[src/rtl/neuron_sched.sv]
// Round-robin scheduler and phase sequencer for one neuron datapath.
// Grants one requester, replays its weight through load/sum/update pulses and reports the spike.
module neuron_sched #(
  parameter int n_req       = 4,
  parameter int data_bits   = 4,
  parameter int refr_cycles = 0,
  localparam int src_bits   = (n_req > 1) ? $clog2(n_req) : 1
) (
  input  logic                         clk,
  input  logic                         rst,
  input  logic                         en,
  input  logic [n_req-1:0]             req,
  input  logic [n_req*data_bits-1:0]   req_data,
  output logic [n_req-1:0]             grant,
  output logic [data_bits-1:0]         neuron_data_in,
  output logic [4:0]                   ctrl_vec,
  input  logic                         spike_in,
  output logic                         spike_valid,
  output logic                         spike,
  output logic [src_bits-1:0]          spike_src,
  output logic                         busy
);

  localparam int cnt_bits = (refr_cycles > 1) ? $clog2(refr_cycles) : 1;
  localparam logic [cnt_bits-1:0] refr_load =
    cnt_bits'((refr_cycles > 0) ? refr_cycles - 1 : 0);

  typedef enum logic [3:0] {
    IDLE, SETUP, LOAD, GAP1, SUM, GAP2, UPD, SETTLE, REPORT, REFRACT
  } state_t;

  state_t state_q, state_d;

  logic [src_bits-1:0]  ptr_q, ptr_d, idx_q, win_idx;
  logic                 win_found, take;
  logic [n_req-1:0]     grant_q, grant_d;
  logic [data_bits-1:0] hold_q;
  logic [4:0]           ctrl_q, ctrl_d;
  logic                 spike_valid_q, spike_q, busy_q;
  logic [src_bits-1:0]  spike_src_q;
  logic [cnt_bits-1:0]  refr_q;

  // First asserted request at or after the pointer, wrapping around.
  always_comb begin
    int j;
    logic [src_bits-1:0] jj;
    win_found = 1'b0;
    win_idx   = '0;
    j         = 0;
    jj        = '0;
    for (int i = 0; i < n_req; i++) begin
      j = int'(ptr_q) + i;
      if (j >= n_req) j = j - n_req;
      jj = src_bits'(j);
      if (!win_found && req[jj]) begin
        win_found = 1'b1;
        win_idx   = jj;
      end
    end
  end

  assign take = (state_q == IDLE) && en && win_found;

  always_comb begin
    ptr_d   = ptr_q;
    grant_d = '0;
    if (take) begin
      grant_d = n_req'(1) << win_idx;
      if (n_req == 1 || int'(win_idx) == n_req - 1) ptr_d = '0;
      else ptr_d = win_idx + 1'b1;
    end
  end

  always_comb begin
    state_d = state_q;
    case (state_q)
      IDLE:    if (take) state_d = SETUP;
      SETUP:   state_d = LOAD;
      LOAD:    state_d = GAP1;
      GAP1:    state_d = SUM;
      SUM:     state_d = GAP2;
      GAP2:    state_d = UPD;
      UPD:     state_d = SETTLE;
      SETTLE:  state_d = REPORT;
      REPORT:  state_d = (spike_in && (refr_cycles > 0)) ? REFRACT : IDLE;
      REFRACT: if (refr_q == '0) state_d = IDLE;
      default: state_d = IDLE;
    endcase
  end

  // Outputs are registered from the current state, so they trail the state register by one cycle.
  always_comb begin
    ctrl_d = 5'b00000;
    case (state_q)
      LOAD:    ctrl_d = 5'b00011;
      SUM:     ctrl_d = 5'b00100;
      UPD:     ctrl_d = 5'b11000;
      default: ctrl_d = 5'b00000;
    endcase
  end

  always_ff @(posedge clk or posedge rst) begin
    if (rst) begin
      state_q       <= IDLE;
      ptr_q         <= '0;
      idx_q         <= '0;
      grant_q       <= '0;
      hold_q        <= '0;
      ctrl_q        <= 5'b00000;
      spike_valid_q <= 1'b0;
      spike_q       <= 1'b0;
      spike_src_q   <= '0;
      busy_q        <= 1'b0;
      refr_q        <= '0;
    end else begin
      state_q       <= state_d;
      ptr_q         <= ptr_d;
      grant_q       <= grant_d;
      ctrl_q        <= ctrl_d;
      busy_q        <= (state_q != IDLE) || take;
      spike_valid_q <= (state_q == REPORT);
      if (take) begin
        hold_q <= req_data[int'(win_idx)*data_bits +: data_bits];
        idx_q  <= win_idx;
      end
      if (state_q == REPORT) begin
        spike_q     <= spike_in;
        spike_src_q <= idx_q;
      end
      if (state_q == REPORT && state_d == REFRACT) refr_q <= refr_load;
      else if (state_q == REFRACT && refr_q != '0) refr_q <= refr_q - 1'b1;
    end
  end

  assign grant          = grant_q;
  assign neuron_data_in = hold_q;
  assign ctrl_vec       = ctrl_q;
  assign spike_valid    = spike_valid_q;
  assign spike          = spike_q;
  assign spike_src      = spike_src_q;
  assign busy           = busy_q;

endmodule

[config.mk]
export PLATFORM = ihp-sg13g2
export DESIGN_NAME = neuron_sched
export DESIGN_NICKNAME = d
export VERILOG_FILES = /design/src/rtl/neuron_sched.sv
export SDC_FILE = /design/constraint.sdc
export NUM_CORES = 1
export LEC_CHECK = 0
export BUFFER_PORTS_ARGS = -buffer_cell sg13g2_buf_2
export CAP_MARGIN = 20
export CORE_MARGIN = 20
export CORE_UTILIZATION = 50
export DETAILED_ROUTE_END_ITERATION = 8
export PLACE_DENSITY = 0.78
export SLEW_MARGIN = 20
export SYNTH_ARGS = -nofsm -noshare
export SYNTH_HDL_FRONTEND = slang
export SYNTH_SLANG_ARGS = --single-unit
[constraint.sdc]
create_clock -name clk -period 1.2 [get_ports clk]
set_input_delay 0 -clock clk [delete_from_list [all_inputs] [get_ports clk]]
set_output_delay 0 -clock clk [all_outputs]
set_load 0.005 [all_outputs]
* Word-level counts from Yosys, hierarchy flattened *
Cells that the tools add are included.

word-level totals
  register bits = 27
  word-level logic and storage cells = 83
  bits of input ports = 24

operators by class
  $lt $le $gt $ge = 8
  eq/ne operators = 11
  add/subtract/negate cells = 9
  multiplexer cells = 28
  reduce and logical (&&, ||, !) cells = 14
  shift operators = 2

operator list
  operator                                                    number
  one-hot mux 4 bit (9 select lines)                          1
  two-way mux 2 bit                                           9
  == test 4 x 3 -> 1 bit, second input constant               4
  indexed part select 16 x 5 -> 4 bit                         1
  one-hot mux 5 bit (3 select lines)                          1
  == test 4 bit, second input constant                        3
  less-than comparator 2 x 3 -> 1 bit, second input constant  4
  two-way mux 4 bit                                           3
  two-way mux 1 bit                                           10
  >= comparator 3 bit, second input constant                  3
  binary-select mux 1 bit (select 2 bit)                      4
  == test 4 x 2 -> 1 bit, second input constant               2
  subtractor 2 x 1 -> 2 bit, second input constant            4
  logical AND 1 bit                                           7
  adder 2 x 2 -> 3 bit, second input constant                 2
  == test 4 x 1 -> 1 bit, second input constant               1
  logical NOT 4 bit                                           1
  nonzero test 4 bit                                          1
  left shift 1 x 2 -> 4 bit, first input constant             1
  adder 2 x 1 -> 3 bit, second input constant                 1
  >= comparator 2 x 3 -> 1 bit, second input constant         1
  logical NOT 1 bit                                           3
  adder 2 x 1 -> 2 bit, second input constant                 1
  == test 2 x 1 -> 1 bit, second input constant               1
  other kinds (3)                                             3

* Logic depth before layout (Yosys ltp) *
Gate-level depths: netlist of the first run.

  depth after elaboration = 20
  gate-level depth with buffers = 8
  gate-level depth less buffers = 5

* Worst setup path before layout of the first run *
OpenSTA, ideal clock, no wires.

  path type = register to register
  start point = register ptr_q[1]
  end point = register hold_q[0] (netlist: neuron_data_in[0])
  setup slack = 0.079 ns
  arrival = 0.978 ns
  library setup time = 0.143 ns
  cell stages (with the launch flop) = 8
  period minus slack after synthesis = 1.121 ns
  cell sequence = dfrbpq_1 buf_8 mux2_1 and2_2 or3_1 buf_4 a221oi_1 a221oi_1

between the ends
  cells in the longest elaborated chain, start to end = 15

RTL lines
  what                                                                           line  text
  start: declaration                                                             34    logic [src_bits-1:0] ptr_q, ptr_d, idx_q, win_idx;
  start signal: assignment                                                       117   ptr_q <= ptr_d;
  parallel branches: the longest is 15 deep, another holds adder 2 x 1 -> 3 bit  n/a
  end signal: assignment                                                         123   hold_q <= req_data[int'(win_idx)*data_bits +: data_bits];
  end: declaration                                                               37    logic [data_bits-1:0] hold_q;

Several ways; the timed one is not identified. The select of a mux whose other input is x is not followed.
A chain may end at the register's enable or synchronous reset.

* Worst setup path after layout of the first run *
  start point = register state_q[3]
  end point = register hold_q[3] (netlist: neuron_data_in[3])

between the ends
  cells in the longest elaborated chain, start to end = 3

RTL lines
  what                            line  text
  start: declaration              32    state_t state_q, state_d;
  start signal: assignment        116   state_q <= state_d;
  logical NOT 4 bit               62    assign take = (state_q == IDLE) && en && win_found;
  logical AND 1 bit (2 in a row)  62

No other way between the ends.

==> impl_metrics.env, run 1 <==
export IMPL_run_status="completed"
export IMPL_synth_seq_cells=25
export IMPL_track_usage=0.06041
export IMPL_report_final_slew_viol_count=0
export IMPL_rr_endpoint="neuron_data_in[3]$_DFFE_PP0P_"
export IMPL_crit_path_frequent_cell="o21ai_1"
export IMPL_min_from="req_data[15]"
export IMPL_firstDrtPassIters=4
export IMPL_drive_gt1_frac=0.2757
export IMPL_cp_required_ns=1.26
export IMPL_final_setup_skew_ns=0.008024
export IMPL_vias=1315
export IMPL_pre_cts_slack_ns=-0.02527
export IMPL_period_share=0.9439
export IMPL_clock_sinks=25
export IMPL_drt_iter0_drc=84
export IMPL_fin_crit_ns=1.133
export IMPL_synthCells=144
export IMPL_diodes=0
export IMPL_crit_buf_inv=1
export IMPL_n_fill_cell=218
export IMPL_rsz0062_at_grt="yes"
export IMPL_yosysSeqAreaShare=0.5022
export IMPL_grt_pass1_wl_um=7999
export IMPL_synth_top_cell_area_share=0.5022
export IMPL_reg2reg_depth=6
export IMPL_finalWirelength_um=5338
export IMPL_synth_cell_types=29
export IMPL_drc=0
export IMPL_yosysTopAreaCell="dfrbpq_1"
export IMPL_cts_inserted_buffers=5
export IMPL_grt_pass1_vias=1309
export IMPL_path_delay_family="simple AND/OR/NAND/NOR gates"
export IMPL_dpl_hpwl_um=4244
export IMPL_slew_headroom=0.9025
export IMPL_tns_ns=0
export IMPL_dieWidth_um=109.8
export IMPL_regToRegSetupSlack_ns=0.07
export IMPL_pwr_density_cell_nw_per_um2=952.1
export IMPL_finalHoldViolCount=0
export IMPL_worst_pin_slew_ns=0.2446
export IMPL_ios=42
export IMPL_holdPathStages=3
export IMPL_hp_class="in -> reg"
export IMPL_cellLeakagePower_nw=105.5
export IMPL_worstPathMaxFanout=7
export IMPL_path_clk_slew_ns=0.05
export IMPL_rr_startpoint="state_q[3]$_DFF_PP0_"
export IMPL_antenna_found_initial=0
export IMPL_setup_ws_ns=0.06733
export IMPL_syn_to_final_growth_pct=26.41
export IMPL_path_depth=6
export IMPL_cpPeakStageDelay_ns=0.28
export IMPL_clock_latency_ns=0.20
export IMPL_die_h_um=109.8
export IMPL_fmax_ghz=0.8829
export IMPL_setup_viol=0
export IMPL_crit_type="reg -> reg"
export IMPL_worstSetupEndpoint="neuron_data_in[3]$_DFFE_PP0P_"
export IMPL_grt_max_degree=9
export IMPL_synthesis_nets=168
export IMPL_ir_worst_vdd_uv=13080
export IMPL_ys_top_cells_by_area="dfrbpq_1 50%, o21ai_1 5.2%, nor4_1 3.6%, a221oi_1 3.0%, mux2_1 3.0%"
export IMPL_cts_tree="built"
export IMPL_drt_wirelength_per_cell_um=24.94
export IMPL_maxCapViolCount=0
export IMPL_worstSetupStartpoint="state_q[3]$_DFF_PP0_"
export IMPL_fin_util=0.6892
export IMPL_globalplace_congestion=0.5544
export IMPL_end_kind="flip-flop"
export IMPL_cts_root_buffer="buf_4"
export IMPL_viasPerCell=6.145
export IMPL_fin_cells=214
export IMPL_ctsHtreeMaxLevel=2
export IMPL_core_area_sq_um=4473
export IMPL_power_total_mw=2.935
export IMPL_start_kind="flip-flop"
export IMPL_drv_fanout=0
export IMPL_syn_area_per_cell_sq_um=16.93
export IMPL_initial_core_util=0.5452
export IMPL_synthesis_area_sq_um=2439
export IMPL_crit_arrival_ns=1.20
export IMPL_nets=237
export IMPL_portBuffers=41
export IMPL_fp_row_count=17
export IMPL_dp_cells=197
export IMPL_cts_buffer_depth=2
export IMPL_nWellTaps=0
export IMPL_path_cells="buf_1 > or4_1 > nor4_1 > o21ai_1 > o21ai_1 > a221oi_1"
export IMPL_die_area_sq_um=12060
export IMPL_yosysWarnings=1
export IMPL_crit_slowest_cell="or4_1"
export IMPL_overflow=0
export IMPL_postRouteAntennaNets=0
worst reg2reg max path: stages (launching register included):
cell	delay, ns
dfrbpq_1	0.19
buf_1	0.13
or4_1	0.28
nor4_1	0.15
o21ai_1	0.08
o21ai_1	0.11
a221oi_1	0.07
area by class of cell:
cell class              count  area, sq um  share of cell area
clock inverters             3        16.33            0.005297
inverters                  13        72.58             0.02354
multi-input cells          97         1072              0.3479
flip-flops and latches     25         1227              0.3979
clock buffers               5        72.58             0.02354
repair buffers             71        622.3              0.2019
layout by cell type, fill, tap and decap left out, drive strengths merged:
cell,netlist,final
nand4,3,3
nor2b,4,4
a221oi,5,5
nand3b,4,4
nor2,8,8
xnor2,3,3
a21o,3,3
dfrbpq,25,25
nand3,7,7
inv,13,16
nor3,4,4
or4,2,2
and2,5,5
or3,4,4
o21ai,14,14
nor4,9,9
mux2,4,4
and4,1,1
nand2b,6,6
buf,9,73
dlygate4sd3,0,3
nand2,5,5
a21oi,6,6
kinds of logic (layout without fill, tap and decap cells):
| kind of cell | Yosys count | after routing | share of synthesized area |
|---|---|---|---|
| simple gates | 62 | 62 | 0.2582 |
| compound gates | 28 | 28 | 0.1198 |
| flops | 25 | 25 | 0.5022 |
| buf+inv | 22 | 92 | 0.07217 |
| mux | 4 | 4 | 0.02976 |
| xor+xnor | 3 | 3 | 0.01786 |
sequential cells by signal, indices dropped and copies added, names as in the netlist:
| signal | cells |
|---|---|
| grant | 4 |
| neuron_data_in | 4 |
| state_q | 4 |
| ctrl_vec | 3 |
| idx_q | 2 |
| ptr_q | 2 |
| spike_src | 2 |
| busy | 1 |
| refr_q | 1 |
| spike | 1 |
| spike_valid | 1 |
synth_stat cells (all sizes together):
master and n:
nor2b 4, nand3b 4, nor3 4, nand4 3
nand2 5, and2 5, dfrbpq 25, or3 4
a21oi 6, and4 1, nand2b 6, a221oi 5
buf 9, nand3 7, nor4 9, a21o 3
or4 2, xnor2 3, mux2 4, o21ai 14
inv 13, nor2 8
worst min-delay path by stage:
stage / endpoint / slack, ns
after global placement: neuron_data_in[3]$_DFFE_PP0P_ / 0.19
after CTS: neuron_data_in[3]$_DFFE_PP0P_ / 0.002
after detailed placement: spike$_DFFE_PP0P_ / 0.20
after global routing: neuron_data_in[3]$_DFFE_PP0P_ / 0.03
after floorplan: busy$_DFF_PP0_ / 0.11
final: neuron_data_in[3]$_DFFE_PP0P_ / 0.02
power by group:
group | internal (mW) | total, mW | switching (mW)
Sequential | 1.53 | 1.64 | 0.105
Clock | 0.161 | 0.338 | 0.177
Combinational | 0.454 | 0.961 | 0.507
Total | 2.15 | 2.93 | 0.789
through the flow:
stage | instance area [sq um] | hold WS [ns]
6_report | 3083 | 0.01782
5_1_grt | 3083 | 0.02569
4_1_cts | 3014 | 0.002229
3_5_place_dp | 2861 | 0.1981
3_3_place_gp | 2861 | 0.1928
2_1_floorplan | 2439 | 0.1095
timing repair:
item	4_1_cts	5_1_grt
hold endpoints to repair	3	0
hold buffers	3	0
setup endpoints to repair	3	7
resized for setup	1	6
setup buffers	1	5
pin swaps	2	3
metal layers:
metal / vias up / wire, um / part of all wire / track usage
Metal3: 48 / 2169 / 0.41 / 0.09188
Metal5: - / 0 / 0 / 0
Metal4: 0 / 170 / 0.032 / 0
Metal1: 669 / - / - / -
Metal2: 598 / 2998 / 0.56 / 0.1584
Note: power is estimated with default switching activity, not from simulation.
==> run 2, diff against run 1 <==
--- a/config.mk
+++ b/config.mk
@@ -5,12 +5,13 @@
 export SDC_FILE = /design/constraint.sdc
 export NUM_CORES = 1
 export LEC_CHECK = 0
+export ABC_AREA = 1
 export BUFFER_PORTS_ARGS = -buffer_cell sg13g2_buf_2
 export CAP_MARGIN = 20
 export CORE_MARGIN = 20
 export CORE_UTILIZATION = 50
 export DETAILED_ROUTE_END_ITERATION = 8
-export PLACE_DENSITY = 0.78
+export PLACE_DENSITY = 0.77
 export SLEW_MARGIN = 20
 export SYNTH_ARGS = -nofsm -noshare
 export SYNTH_HDL_FRONTEND = slang
==> run 2 against run 1 <==
The flow now finishes with violations (negative setup slack). Clock power is essentially flat. Final area up 8.2%. Sequential cell count unchanged. Setup slack worse by 0.24 ns. First-iteration DRC count fell by 52%. Wire length fell by 3.9%. Maximum frequency shrank 18%. Clock-buffer cell count unchanged. Die area grew 3.1%. Clock skew shrank 0.0042 ns. Largest cell class unchanged. Largest power group is now combinational logic.
==> impl_metrics.env, run 2 <==
export IMPL_cts_inserted_buffers=5
export IMPL_overflow=0
export IMPL_run_status="finished with violations"
export IMPL_path_depth=12
export IMPL_start_kind="flip-flop"
export IMPL_vias=1311
export IMPL_end_kind="flip-flop"
export IMPL_drt_iter0_drc=40
export IMPL_grt_pass1_vias=1344
export IMPL_maxCapViolCount=0
export IMPL_hold_ws_ns=0.003535
export IMPL_postRouteAntennaNets=0
export IMPL_fin_cells=260
export IMPL_antenna_found_initial=0
export IMPL_diodes=0
export IMPL_holdPathStages=2
export IMPL_initial_core_util=0.5289
export IMPL_cellLeakagePower_nw=111.6
export IMPL_power_total_mw=4.000
export IMPL_metal4_usage=0
export IMPL_crit_path_frequent_cell="nand2_2"
export IMPL_slew_headroom=0.8697
export IMPL_grt_max_degree=9
export IMPL_viasPerCell=5.042
export IMPL_crit_arrival_ns=1.45
export IMPL_nets=283
export IMPL_violations="negative setup slack"
export IMPL_cts_buffer_depth=2
export IMPL_die_area_sq_um=12430
export IMPL_ios=42
export IMPL_period_share=1.145
export IMPL_layout_commonest_cell="buf_2"
export IMPL_grt_most_used_layer="Metal2"
export IMPL_path_delay_family="simple AND/OR/NAND/NOR gates"
export IMPL_nWellTaps=0
export IMPL_globalplace_congestion=0.5733
export IMPL_portBuffers=41
export IMPL_syn_to_final_growth_pct=30.45
export IMPL_dpl_hpwl_um=3943
export IMPL_ys_dominant_reg_cell="dfrbpq_1"
export IMPL_drive_gt1_frac=0.3808
export IMPL_tns_ns=-1.028
export IMPL_worst_pin_slew_ns=0.3268
export IMPL_cpPeakStageDelay_ns=0.20
export IMPL_fin_crit_ns=1.374
export IMPL_dieWidth_um=111.5
export IMPL_fmax_ghz=0.7280
export IMPL_report_final_slew_viol_count=0
export IMPL_path_clk_slew_ns=0.05
export IMPL_hold_buffers=0
export IMPL_worstPathMaxFanout=5
export IMPL_synth_cell_types=27
export IMPL_setup_viol=11
export IMPL_syn_area_per_cell_sq_um=14.44
export IMPL_path_cells="buf_2 > xnor2_1 > nand2_2 > nand2_2 > o21ai_1 > nand2_2 > buf_1 > nor2_2 > nand2_1 > nand3_1 > nor2b_1 > nor2_1"
export IMPL_firstDrtPassIters=4
export IMPL_final_setup_skew_ns=0.003852
export IMPL_yosysTopAreaCell="dfrbpq_1"
export IMPL_most_common_layout_cells="45 x buf_2, 33 x buf_1, 24 x inv_1, 24 x nand2_1, 24 x dfrbpq_1"
export IMPL_cts_root_buffer="buf_4"
export IMPL_die_h_um=111.5
export IMPL_synth_seq_cells=25
export IMPL_crit_slowest_cell="dfrbpq_2"
export IMPL_drv_fanout=0
export IMPL_pwr_density_cell_nw_per_um2=1199
export IMPL_crit_type="reg -> reg"
export IMPL_yosysWarnings=1
export IMPL_dp_cells=244
export IMPL_drc=0
export IMPL_synthesis_nets=201
export IMPL_synthCells=177
export IMPL_ir_worst_vdd_uv=12920
export IMPL_fp_row_count=18
export IMPL_cp_required_ns=1.28
export IMPL_rsz0062_at_grt="yes"
export IMPL_core_area_sq_um=4834
export IMPL_track_usage=0.05837
export IMPL_ctsHtreeMaxLevel=2
export IMPL_crit_buf_inv=2
export IMPL_yosysSeqAreaShare=0.4791
export IMPL_clock_latency_ns=0.19
export IMPL_use_metal3=0.09162
export IMPL_clock_sinks=25
export IMPL_drt_wirelength_per_cell_um=19.73
export IMPL_synthesis_area_sq_um=2556
export IMPL_grt_metal2_usage=0.1493
export IMPL_synth_top_cells_by_count="35 x nand2_1, 27 x nor2_1, 25 x dfrbpq_1"
export IMPL_ys_top_cells_by_area="dfrbpq_1 48%, nand2_1 9.9%, nor2_1 7.7%, inv_1 5.1%, nand3_1 5.0%"
export IMPL_hp_class="in -> reg"
export IMPL_finalWirelength_um=5130
export IMPL_synth_top_cell_area_share=0.4791
export IMPL_cts_tree="built"
export IMPL_finalHoldViolCount=0
export IMPL_grt_pass1_wl_um=8128
export IMPL_yosysMostFrequentCell="nand2_1"
export IMPL_setup_ws_ns=-0.1736
export IMPL_reg2reg_depth=12
==> run 2: final timing paths <==
| check | startpoint | to | slack [ns] |
|---|---|---|---|
| worst min register to register | state_q[2]$_DFF_PP0_ | ctrl_vec[1]$_DFF_PP0_ | 0.29 |
| worst min-delay path | spike_in | spike$_DFFE_PP0P_ | 0.004 |
| min in group asynchronous | rst | ctrl_vec[2]$_DFF_PP0_ | 0.08 |
| worst max register to register | ptr_q[0]$_DFFE_PP0P_ | neuron_data_in[1]$_DFFE_PP0P_ | -0.17 |
| max in group asynchronous | rst | state_q[2]$_DFF_PP0_ | 0.82 |
| worst max-delay path | ptr_q[0]$_DFFE_PP0P_ | neuron_data_in[1]$_DFFE_PP0P_ | -0.17 |
==> run 2: report_power, final <==
part	internal [mW]	switching [mW]	total, mW
clock	0.161	0.176	0.337
combinational	0.950	1.08	2.03
sequential	1.53	0.101	1.64
total	2.65	1.35	4.00
==> run 2: layer usage <==
layer / vias to the layer above / wire (um)
Metal1: 729 / -
Metal2: 548 / 2785
Metal3: 34 / 2220
Metal4: 0 / 123
Metal5: - / 0
==> run 2: repair_timing <==
| item | 4_1_cts | 5_1_grt |
|---|---|---|
| resized for setup | 11 | 19 |
| pin swaps | 5 | 17 |
| gates cloned | 0 | 0 |
| endpoints found under the setup margin | 10 | 13 |
| setup buffers | 3 | 7 |
==> run 2: area by class of cell <==
| class | instances | area, sq um |
|---|---|---|
| clock inverters | 3 | 16.33 |
| clock buffers | 5 | 72.58 |
| flip-flops and latches | 25 | 1227 |
| multi-input cells | 120 | 1149 |
| fillers | 260 | 1499 |
| repair buffers | 81 | 709.4 |
| inverters | 26 | 161.5 |
==> run 2: kinds of logic (layout without fill, tap and decap cells) <==
kind of cell | after synthesis | after routing | synth area share
compound gates | 12 | 12 | 0.04400
xor+xnor | 2 | 2 | 0.01136
buf+inv | 32 | 115 | 0.1050
flops | 25 | 25 | 0.4791
mux | 1 | 1 | 0.007097
simple gates | 105 | 105 | 0.3534
==> run 2: metrics by stage <==
stage / setup WS, ns / utilization / area, sq um
finish: -0.1736 / 0.6899 / 3335
global route: -0.2544 / 0.6899 / 3335
CTS: -0.09813 / 0.6700 / 3239
detailed placement: -0.1227 / 0.6363 / 3075
global placement: -0.09705 / 0.6363 / 3075
floorplan: 0.01848 / - / 2556
==> run 2: worst register-to-register path, stage by stage, from the launching register on <==
cell and delay, ns:
dfrbpq_2 0.20, buf_2 0.09, xnor2_1 0.14, nand2_2 0.08, nand2_2 0.07, o21ai_1 0.13, nand2_2 0.12, buf_1 0.11
nor2_2 0.12, nand2_1 0.07, nand3_1 0.06, nor2b_1 0.04, nor2_1 0.04
==> run 3, diff against run 2 <==
--- a/config.mk
+++ b/config.mk
@@ -16,3 +16,4 @@
 export SYNTH_ARGS = -nofsm -noshare
 export SYNTH_HDL_FRONTEND = slang
 export SYNTH_SLANG_ARGS = --single-unit
+export TNS_END_PERCENT = 10
==> run 3 against run 2 <==
The flow still finishes with violations (negative setup slack). Sequential cell count stayed put. First-iteration DRC count is 15% higher. Power is 0.79% higher. Maximum frequency is 1.1% higher. Sequential power hardly changed. Non-clock buffer count stayed put. Clock-buffer cell count stayed put. Hold slack hardly changed. Critical path depth is 2 higher. Critical endpoint unchanged.
==> impl_metrics.env, run 3 (synthesis gave the netlist of run 2 again) <==
export IMPL_run_status="finished with violations"
export IMPL_violations="negative setup slack"
export IMPL_fp_row_count=18
export IMPL_postRouteAntennaNets=0
export IMPL_cts_tree="built"
export IMPL_globalplace_congestion=0.5733
export IMPL_holdPathStages=2
export IMPL_syn_to_final_growth_pct=30.73
export IMPL_drt_wirelength_per_cell_um=19.48
export IMPL_final_setup_skew_ns=0.003984
export IMPL_cts_inserted_buffers=5
export IMPL_multi_input_comb_area_sq_um=1152
export IMPL_ctsHtreeMaxLevel=2
export IMPL_slew_headroom=0.8697
export IMPL_finalHoldViolCount=0
export IMPL_regToRegSetupSlack_ns=-0.16
export IMPL_cpPeakStageDelay_ns=0.21
export IMPL_dpl_hpwl_um=3943
export IMPL_path_clk_slew_ns=0.05
export IMPL_cts_root_buffer="buf_4"
export IMPL_rr_startpoint="ptr_q[0]$_DFFE_PP0P_"
export IMPL_grt_max_degree=9
export IMPL_crit_arrival_ns=1.44
export IMPL_drive_gt1_frac=0.3808
export IMPL_finalWirelength_um=5064
export IMPL_nWellTaps=0
export IMPL_routedLengthmetal2_um=2786
export IMPL_most_common_layout_cells="45 x buf_2, 32 x buf_1, 26 x inv_1"
export IMPL_layout_commonest_cell="buf_2"
export IMPL_drt_iter0_drc=46
export IMPL_dieWidth_um=111.5
export IMPL_min_from="spike_in"
export IMPL_maxCapViolCount=0
export IMPL_reg2reg_depth=14
export IMPL_ir_worst_vdd_uv=18750
export IMPL_final_area_sq_um=3342
export IMPL_pwr_density_cell_nw_per_um2=1206
export IMPL_report_final_slew_viol_count=0
export IMPL_end_kind="flip-flop"
export IMPL_cts_buffer_depth=2
export IMPL_diodes=0
export IMPL_start_kind="flip-flop"
export IMPL_cp_required_ns=1.28
export IMPL_viasPerCell=4.973
export IMPL_clock_latency_ns=0.19
export IMPL_holdPathEnd="spike$_DFFE_PP0P_"
export IMPL_crit_slowest_cell="dfrbpq_2"
export IMPL_die_area_sq_um=12430
export IMPL_cellLeakagePower_nw=112.6
export IMPL_clock_sinks=25
export IMPL_firstDrtPassIters=4
export IMPL_track_usage=0.05828
export IMPL_fin_crit_ns=1.359
export IMPL_placed_cell_area_sq_um=3075
export IMPL_fin_cells=260
export IMPL_grt_pass1_wl_um=8114
export IMPL_worst_pin_slew_ns=0.3268
export IMPL_ios=42
export IMPL_fin_util=0.6914
export IMPL_wl_metal4_um=57
export IMPL_hp_class="in -> reg"
export IMPL_drc=0
export IMPL_worstPathMaxFanout=5
export IMPL_core_area_sq_um=4834
export IMPL_grt_pass1_vias=1343
export IMPL_antenna_found_initial=0
export IMPL_die_h_um=111.5
export IMPL_nets=283
export IMPL_period_share=1.132
export IMPL_n_fill_cell=256
export IMPL_vias=1293
export IMPL_rsz0062_at_grt="yes"
export IMPL_initial_core_util=0.5289
export IMPL_drv_fanout=0
export IMPL_setup_viol=11
export IMPL_area_sequential_sq_um=1227
export IMPL_portBuffers=41
export IMPL_setup_ws_ns=-0.1587
export IMPL_crit_type="reg -> reg"
export IMPL_fmax_ghz=0.7360
export IMPL_overflow=0
export IMPL_dp_cells=244
export IMPL_path_cells="buf_2 > xnor2_1 > nand2_2 > inv_2 > nor2_2 > nand2_1 > nand3_1 > nand2_2 > buf_1 > nor2_2 > nand2_1 > nand3_1 > nor2b_1 > nor2_1"
export IMPL_rr_endpoint="neuron_data_in[1]$_DFFE_PP0P_"
export IMPL_wl_metal3_um=2220
run 3: per-stage QoR:
stage / setup slack (ns) / setup TNS (ns) / power [mW] / hold slack, ns
2_1_floorplan: 0.01848 / 0 / 2.850 / 0.1093
3_3_place_gp: -0.09705 / -0.4050 / 3.280 / 0.1969
3_5_place_dp: -0.1227 / -0.6979 / 3.307 / 0.1990
4_1_cts: -0.09813 / -0.5020 / 3.786 / 0.002118
5_1_grt: -0.2649 / -2.108 / 4.306 / 0.006622
6_report: -0.1587 / -0.9053 / 4.031 / 0.003646
run 3: layout make-up:
| type | count | share of cell area |
|---|---|---|
| sequential | 25 | 0.3670 |
| timing repair buffer | 81 | 0.2144 |
| clock inverter | 3 | 0.004886 |
| clock buffer | 5 | 0.02172 |
| multi-input combinational | 120 | 0.3447 |
| inverter | 26 | 0.04723 |
run 3: routing by layer:
metal | part of all wire | vias to the layer above | GRT usage
Metal3 | 0.44 | 19 | 0.09191
Metal2 | 0.55 | 543 | 0.1486
Metal1 | - | 731 | -
Metal4 | 0.011 | 0 | 0
Metal5 | 0 | - | 0
run 3: worst max-delay path by stage:
stage / startpoint / to / slack [ns] / cells past startpoint
finish: ptr_q[0]$_DFFE_PP0P_ / neuron_data_in[1]$_DFFE_PP0P_ / -0.16 / 14
global route: ptr_q[0]$_DFFE_PP0P_ / neuron_data_in[1]$_DFFE_PP0P_ / -0.26 / 15
CTS: ptr_q[0]$_DFFE_PP0P_ / neuron_data_in[1]$_DFFE_PP0P_ / -0.1 / 15
detailed placement: ptr_q[0]$_DFFE_PP0P_ / neuron_data_in[3]$_DFFE_PP0P_ / -0.12 / 12
global placement: ptr_q[0]$_DFFE_PP0P_ / neuron_data_in[2]$_DFFE_PP0P_ / -0.1 / 12
floorplan: ptr_q[0]$_DFFE_PP0P_ / neuron_data_in[0]$_DFFE_PP0P_ / 0.02 / 13
run 3: critical path: cells and delay by family (launching register included):
kind | cells | cell delay (ns)
DFF | 1 | 0.21
buffers and inverters | 3 | 0.22
and+or+nand+nor | 10 | 0.67
xor gates and xnor gates | 1 | 0.14
run 3: timing repair:
action	in CTS	in global routing
setup buffers	2	6
endpoints found under the setup margin	10	12
gates resized for setup	11	18
gates cloned	0	0
pin swaps	5	22
hold buffers	0	0
run 3: where the power goes:
part	switching [mW]	internal [mW]	total, mW
Combinational	1.08	0.982	2.06
Sequential	0.102	1.53	1.64
Clock	0.175	0.161	0.337
Total	1.35	2.68	4.03
